==> src/rtl/ped_pkg.sv <==
// Shared constants and types for the pedestrian crossing head.
// Segment bit order is gfedcba, active-high.
package ped_pkg;

    localparam logic [6:0] SEG_BLANK = 7'b0000000;
    localparam logic [6:0] SEG_0     = 7'b0111111;
    localparam logic [6:0] SEG_1     = 7'b0000110;
    localparam logic [6:0] SEG_2     = 7'b1011011;
    localparam logic [6:0] SEG_3     = 7'b1001111;
    localparam logic [6:0] SEG_4     = 7'b1100110;
    localparam logic [6:0] SEG_5     = 7'b1101101;
    localparam logic [6:0] SEG_6     = 7'b1111101;
    localparam logic [6:0] SEG_7     = 7'b0000111;
    localparam logic [6:0] SEG_8     = 7'b1111111;
    localparam logic [6:0] SEG_9     = 7'b1101111;

    localparam logic [6:0] CYCLE_MAX = 7'd120;
    localparam logic [6:0] WALK_HI   = 7'd120;
    localparam logic [6:0] WALK_LO   = 7'd100;
    localparam logic [6:0] CLEAR_LO  = 7'd80;

    typedef enum logic [1:0] {
        PH_WALK,
        PH_CLEAR,
        PH_DONT_WALK
    } phase_t;

    // Repeated subtraction of ten; valid for inputs 0..99.
    function automatic logic [7:0] bin2bcd(input logic [6:0] v);
        logic [6:0] rem;
        logic [3:0] tens;
        rem  = v;
        tens = 4'd0;
        for (int i = 0; i < 9; i++) begin
            if (rem >= 7'd10) begin
                rem  = rem - 7'd10;
                tens = tens + 4'd1;
            end
        end
        return {tens, rem[3:0]};
    endfunction

endpackage

==> src/rtl/seg7_decoder.sv <==
// BCD digit to seven-segment pattern with a blanking input.
module seg7_decoder
    import ped_pkg::*;
(
    input  logic [3:0] bcd,
    input  logic       blank,
    output logic [6:0] seg
);

    always_comb begin
        seg = SEG_BLANK;
        if (!blank) begin
            case (bcd)
                4'd0:    seg = SEG_0;
                4'd1:    seg = SEG_1;
                4'd2:    seg = SEG_2;
                4'd3:    seg = SEG_3;
                4'd4:    seg = SEG_4;
                4'd5:    seg = SEG_5;
                4'd6:    seg = SEG_6;
                4'd7:    seg = SEG_7;
                4'd8:    seg = SEG_8;
                4'd9:    seg = SEG_9;
                default: seg = SEG_BLANK;
            endcase
        end
    end

endmodule

==> src/rtl/pedestrian_crossing_signal.sv <==
// Pedestrian head: walk/hand lamps and clearance countdown,
// a pure registered function of the master timer and enable.
module pedestrian_crossing_signal
    import ped_pkg::*;
#(
    parameter logic [6:0] CYCLE_MAX = ped_pkg::CYCLE_MAX,
    parameter logic [6:0] WALK_HI   = ped_pkg::WALK_HI,
    parameter logic [6:0] WALK_LO   = ped_pkg::WALK_LO,
    parameter logic [6:0] CLEAR_LO  = ped_pkg::CLEAR_LO
) (
    input  logic       clk,
    input  logic       rst_n,
    input  logic       enable,
    input  logic [6:0] master_timer,
    output logic [6:0] tens_digit,
    output logic [6:0] ones_digit,
    output logic       hand_light,
    output logic       walk_light
);

    phase_t     phase;
    logic [6:0] count;
    logic [7:0] bcd;
    logic       walk_d;
    logic       hand_d;
    logic       blank_tens;
    logic       blank_ones;
    logic [6:0] tens_seg;
    logic [6:0] ones_seg;

    always_comb begin
        phase = PH_DONT_WALK;
        if (master_timer > CYCLE_MAX) begin
            phase = PH_DONT_WALK;
        end else if (master_timer > WALK_LO && master_timer <= WALK_HI) begin
            phase = PH_WALK;
        end else if (master_timer > CLEAR_LO && master_timer <= WALK_LO) begin
            phase = PH_CLEAR;
        end
    end

    assign count = master_timer - CLEAR_LO;
    assign bcd   = bin2bcd(count);

    always_comb begin
        walk_d     = 1'b0;
        hand_d     = 1'b0;
        blank_tens = 1'b1;
        blank_ones = 1'b1;
        if (enable) begin
            case (phase)
                PH_WALK: walk_d = 1'b1;
                PH_CLEAR: begin
                    // Hand flashes with the timer's LSB during clearance.
                    hand_d     = master_timer[0];
                    blank_ones = 1'b0;
                    blank_tens = (bcd[7:4] == 4'd0);
                end
                default: hand_d = 1'b1;
            endcase
        end
    end

    seg7_decoder u_tens (
        .bcd   (bcd[7:4]),
        .blank (blank_tens),
        .seg   (tens_seg)
    );

    seg7_decoder u_ones (
        .bcd   (bcd[3:0]),
        .blank (blank_ones),
        .seg   (ones_seg)
    );

    always_ff @(posedge clk or negedge rst_n) begin
        if (!rst_n) begin
            walk_light <= 1'b0;
            hand_light <= 1'b1;
            tens_digit <= SEG_BLANK;
            ones_digit <= SEG_BLANK;
        end else begin
            walk_light <= walk_d;
            hand_light <= hand_d;
            tens_digit <= tens_seg;
            ones_digit <= ones_seg;
        end
    end

endmodule

==> config.mk <==
export PLATFORM = asap7
export DESIGN_NAME = pedestrian_crossing_signal
export DESIGN_NICKNAME = d
export VERILOG_FILES = /design/src/rtl/ped_pkg.sv /design/src/rtl/seg7_decoder.sv /design/src/rtl/pedestrian_crossing_signal.sv
export SDC_FILE = /design/constraint.sdc
export NUM_CORES = 1
export LEC_CHECK = 0
export ABC_AREA = 0
export BUFFER_PORTS_ARGS = -buffer_cell BUFx2_ASAP7_75t_R
export CORE_ASPECT_RATIO = 0.6
export CORE_MARGIN = 1.2
export CORE_UTILIZATION = 52
export CORNER = BC
export CTS_CLUSTER_SIZE = 30
export DETAILED_ROUTE_END_ITERATION = 6
export PLACE_DENSITY = 0.84
export SLEW_MARGIN = 10
export SYNTH_ARGS = -nofsm -noshare
export SYNTH_HDL_FRONTEND = slang
export SYNTH_SLANG_ARGS = --single-unit
==> constraint.sdc <==
# times in ps, capacitances in fF
create_clock -name clk -period 190 [get_ports clk]
set_input_delay 9.5 -clock clk [delete_from_list [all_inputs] [get_ports clk]]
set_output_delay 9.5 -clock clk [all_outputs]
set_load 1 [all_outputs]
# After elaboration in Yosys (flattened, before gate mapping)
# Memory sizes are Yosys's and may differ from the RTL's.
# Index checks and enable logic that the tools add are counted.
[word_totals]
wordCells = 74
inputBits = 10
reg_bits = 16
mem_bits_ro = 224
out_inout_bits = 16
n_memories = 2
[mem_list]
columns = ["name", "words", "word_bits", "read_ports", "rd_ports_with_merged_regs", "wr", "line_no", "rtl"]
rows = [
  ["(name not given)", 16, 7, 1, 0, 0, "seg7_decoder.sv:13", "case (bcd)"],
  ["(name not given)", 16, 7, 1, 0, 0, "seg7_decoder.sv:13", ""],
]
[classes]
eq_ne = 1
add_sub_neg = 18
magnitude_cmp = 14
n_mux = 31
reduce_logical = 4
[op_table]
columns = ["cell", "n"]
rows = [
  ["2-to-1 mux 7 bit", 10],
  ["greater-or-equal comparator 7 x 4 -> 1 bit (second input constant)", 9],
  ["subtractor 7 x 4 -> 7 bit (second input constant)", 8],
  ["2-to-1 mux 4 bit", 9],
  ["adder 4 x 1 -> 4 bit (second input constant)", 8],
  ["> comparator 7 bit (second input constant)", 3],
  ["less-or-equal comparator 7 bit (second input constant)", 2],
  ["2-to-1 mux 1 bit", 8],
  ["subtractor 7 bit (second input constant)", 1],
  ["2-to-1 mux 2 bit", 3],
  ["logical NOT 4 bit", 1],
  ["subtractor 4 bit (second input constant)", 1],
  ["== test 2 x 1 -> 1 bit (second input constant)", 1],
  ["logical AND 1 bit", 2],
  ["logical NOT 2 bit", 1],
  ["one-hot mux 1 bit (2 select lines)", 1],
]

# Depth between registers and ports, before layout
[depth]
depth_word = 23
mapped_depth = 8
mapped_depth_nobuf = 7

# Cells and area by module
# From an unflattened synthesis, not the netlist that was laid out.
[hier_totals]
hier_cells = 202
area_unflattened_um2 = 23.576
[by_module_without_submodules]
columns = ["mod", "seq_area_each_um2", "cells_per_inst", "n_inst", "area_per_inst_um2"]
rows = [
  ["pedestrian_crossing_signal", 6.065, 142, 1, 17.788],
  ["seg7_decoder at u_ones", 0.000, 30, 1, 2.901],
  ["seg7_decoder at u_tens", 0.000, 30, 1, 2.887],
]

# Worst setup path before layout
# Ideal clock, no wire load.
[synth_timing]
path_kind = "input-to-reg"
from = "in master_timer[6]"
to = "reg ones_digit[3]"
t_required_ps = 175.1
setup_time_ps = 14.9
path_buffers = 3
t_arrival_ps = 161.9
slack_ps = 13.2
cell_stages = 8
path_cell_list = "BUFx4f > BUFx2 > OA21x2 > OR4x1 > OA21x2 > BUFx3 > NAND3x1 > AND4x2"
[synth_between]
elab_chain_len = 21
word_cells_on_any_way = 43
classes_between = "add/sub: 10; order compare: 14; eq/ne: 1; mux: 15; reduce/logical: 2; memory: 1"
[synth_rtl]
columns = ["element", "line_no", "rtl"]
rows = [
  ["start: declaration", "pedestrian_crossing_signal.sv:14", "input logic [6:0] master_timer,"],
  ["subtractor 7 bit", "pedestrian_crossing_signal.sv:42", "assign count = master_timer - CLEAR_LO;"],
  ["subtractor 7 x 4 -> 7 bit / greater-or-equal comparator 7 x 4 -> 1 bit (equally long branches)", "ped_pkg.sv:36, ped_pkg.sv:35", ""],
  ["2-to-1 mux 7 bit", "ped_pkg.sv:35", "if (rem >= 7'd10) begin"],
  ["subtractor 7 x 4 -> 7 bit / greater-or-equal comparator 7 x 4 -> 1 bit (equally long branches)", "ped_pkg.sv:36, ped_pkg.sv:35", ""],
  ["2-to-1 mux 7 bit", "ped_pkg.sv:35", ""],
  ["subtractor 7 x 4 -> 7 bit / greater-or-equal comparator 7 x 4 -> 1 bit (equally long branches)", "ped_pkg.sv:36, ped_pkg.sv:35", ""],
  ["2-to-1 mux 7 bit", "ped_pkg.sv:35", ""],
  ["subtractor 7 x 4 -> 7 bit / greater-or-equal comparator 7 x 4 -> 1 bit (equally long branches)", "ped_pkg.sv:36, ped_pkg.sv:35", ""],
  ["[6 not listed]", "n/a", ""],
  ["2-to-1 mux 7 bit", "ped_pkg.sv:35", ""],
  ["subtractor 7 x 4 -> 7 bit / greater-or-equal comparator 7 x 4 -> 1 bit (equally long branches)", "ped_pkg.sv:36, ped_pkg.sv:35", ""],
  ["2-to-1 mux 7 bit", "ped_pkg.sv:35", ""],
  ["greater-or-equal comparator 7 x 4 -> 1 bit / subtractor 4 bit (equally long branches)", "ped_pkg.sv:35, ped_pkg.sv:36", ""],
  ["2-to-1 mux 4 bit", "ped_pkg.sv:35", ""],
  ["memory (16 x 7 bit)", "n/a", ""],
  ["2-to-1 mux 7 bit (*)", "seg7_decoder.sv:12", "if (!blank) begin"],
  ["net ones_seg[3]", "pedestrian_crossing_signal.sv:29", "logic [6:0] ones_seg;"],
  ["end signal: assignment", "pedestrian_crossing_signal.sv:86", "ones_digit <= ones_seg;"],
  ["end: declaration", "pedestrian_crossing_signal.sv:16", "output logic [6:0] ones_digit,"],
]
# Mark *: on every way through the listed nets, which the timed path passes. The rest lies on a longest branch.

# Worst setup path after layout
[layout_timing]
from = "in master_timer[5]"
to = "reg ones_digit[3]"
# The elaborated chain is that of the path after synthesis.

==> impl_results.md <==
* Outcome: finished, final reports clean
* Post-synthesis sequential area ratio at approximately 23%
* Clock tree buffer depth at 2
* Vias at around 1.9k
* Synth warnings at 1
* First drt pass iteration count at 4
* Port Buf Inserts at 24
* Worst path required time at just over 200 ps
* Placed wire-length estimate at ~370 um
* Top-count cell post-synth: INVx1
* Final hold viol count at 0
* Die Y at about 7.2 um
* Clock power frac at 24.8%
* Via-to-Cell Ratio at just under 7
* Vias in the first global route at about 1.8k
* Area delta synth->final at 31.1%
* WP data arrival at around 190 ps
* Total area of sequential cells at roughly 4.5 sq um
* Global route overflow at 0
* Sw Ratio at a little over a third
* Multi-input combinational cell area at about 13 sq um
* Core area at around 37 sq um
* H-Tree Depth at 1
* Total wire length at about 480 um
* Combinational Power Share at about 53%
* Gr usage total at 8.15%
* Syn Inst Count at approximately 180
* Worst Path Buf+Inv at 2
* Cts hold-fix bufs at 4
* Largest net degree at the start of global routing at 17
* Clock sink count at 12
* CP max FO at 16
* N_diodes at 0
* Wire length of the first global-routing pass at approximately 800 um
* Non-filler cells, final at 279
* Startpoint types: primary input
* Crit-path leading delay family: compound AO/OA/AOI/OAI gates
* Post-CTS Resized at 0
* Clock-pin slew on the worst setup and hold paths at about 17 ps
* Slew HR at approximately 85%
* Total CTS buffers at 3
* Final min period at roughly 180 ps
* Most used cell, CP: OA21x2
* Fin area at around 26 sq um
* Asr flop ratio synth at 100%
* Final number of max-transition violations at 0
* CTS root buf: BUFx2
* Final-stage net count at 256
* Crit. End Element: flop
* Number of synthesized register bits at 12
* Final worst slack at approximately 14 ps
* Critical-path cell list: BUFx2 > INVx2 > OA211x2 > OA21x2 > OR3x1 > OA21x2 > NAND3x1 > AND4x2
* 1st-iter DRT viols at 40
* Main flop type after synthesis: DFFASRHQNx1
* Die area at about 75 sq um
* Power density cells at between 10000 and 15000 mW/mm^2
* Crit-path slowest cell: OA21x2
* Placement Rows at 17
* LEAKAGE at 0.0159 uW
* HP Class: primary input to asynchronous set/reset pin
* CTS tree: built
* Synth top area cells: DFFASRHQNx1 23%, OA21x2 8.6%, AND3x1 6.5%, AND2x2 6.1%, AO21x1 6.1%
* Area after DPL at approximately 26 sq um
* Peak VDD IR at a little under 0.004 V
* ANT nets after route at 0
* Final Cycle Share at 92.7%
* GP Congestion at about 0.55
* Int Power at 197 uW
* RSZ-0062 raised after global routing: false
* Io pins at 26
* Synth area leader: DFFASRHQNx1
* Die Wd at 10.4 um
* Maxcap violations at 0
* Cell count after placement at 271
* P_sw at between 100 and 150 uW
* Power Total at a little over 300 uW
* Cell Area, Synth at between 20 and 25 sq um
* Wire per inst at 1.73 um
* Register share of total power at approximately 22%
* FMAX at approximately 5.7 GHz
* # Post-CTS Setup Buffers at 0
* Fraction of layout cells with a size suffix above 1 at around half
* Pre-CTS WS at -13.0 ps
* Post-synth top area share at between 20 and 25%
* Slowest stage delay, CP at about 29 ps
* Synth top cells by count: 21 x INVx1, 17 x OA21x2, 15 x AND3x1
* Starting density of the core at around 55%
* Filler Cell Count at around 190
* DRC violations left at 0
* Final setup viols at 0
* Worst-Margin Slew at 46.5 ps
* Netlist cell types at 32
* Post-Syn Area per Cell at 0.113 sq um
* Worst setup path class: primary input to flop
state kept, by name (all words and copies together), names as in the netlist:
register and cells:
ones_digit 7, walk_light 1, hand_light 1, tens_digit 3
cell usage in the layout (no fill, tap or decap), types with 2 or more instances in the layout:
cell type     n
AND2x2       14
AND3x1       15
AND4x1        5
AND4x2        2
AO21x1       14
AO221x1       2
AO32x1        3
AOI21x1       3
BUFx2        31
BUFx3        36
BUFx6f        7
DFFASRHQNx1  12
INVx1        21
NAND2x1       4
NOR2x1       11
OA211x2       9
OA21x2       17
OA31x2        2
OR3x1         7
OR4x1         6
TIEHIx1      12
XNOR2x2       2
power by group through the flow:
stage / logic, uW / registers (uW) / clock network, uW
global placement: 158 / 70.0 / 0
floorplan: 113 / 70.0 / 0
CTS: 162 / 68.4 / 76.3
global route: 171 / 68.6 / 79.7
detailed placement: 160 / 70.1 / 0
finish: 164 / 68.4 / 76.8
layer usage:
layer  wire [um]  track usage, %  vias to the layer above
M1             -               -                      742
M2           159            18.6                      978
M3           237            17.5                      175
M4            73            1.49                       23
M5            14            1.64                        0
M6             0               0                        0
M7             0               0                        -
layout make-up:
cell class,count,area share (%)
tie cells,13,2.15
well taps,34,3.75
flip-flops and latches,12,17.2
inverters,22,3.70
repair buffers,71,23.5
multi-input cells,123,48.2
clock buffers,4,1.49
worst paths after layout:
kind                            startpoint                 endpoint  slack, ps  cells after the start
max in group asynchronous            rst_n     hand_light$_DFF_PN1_        160                      3
min                                  rst_n  ones_digit[3]$_DFF_PN0_          3                      3
max                        master_timer[5]  ones_digit[3]$_DFF_PN0_         14                      8
min in group clk                    enable     walk_light$_DFF_PN0_          6                      4
cells by family (layout without fill, tap and decap cells):
group	after synthesis	after routing	share of synthesized area, %
AOI/OAI and AO/OA	53	53	29.9
xor gates and xnor gates	3	3	2.46
buffers and inverters	42	97	13.8
DFF	12	12	22.6
other	2	13	0.434
and+or+nand+nor	67	67	30.8
per-stage QoR:
step                      util (%)  hold slack (ps)  setup TNS [ps]
after global placement        70.2             14.0           -36.2
after detailed placement      70.2             14.0           -42.6
after global routing          72.0             4.47               0
final                         72.0             2.82               0
after CTS                     72.0             2.16               0
after floorplan                  -            -16.3               0
No activity file was read; power rests on OpenSTA's default activity.
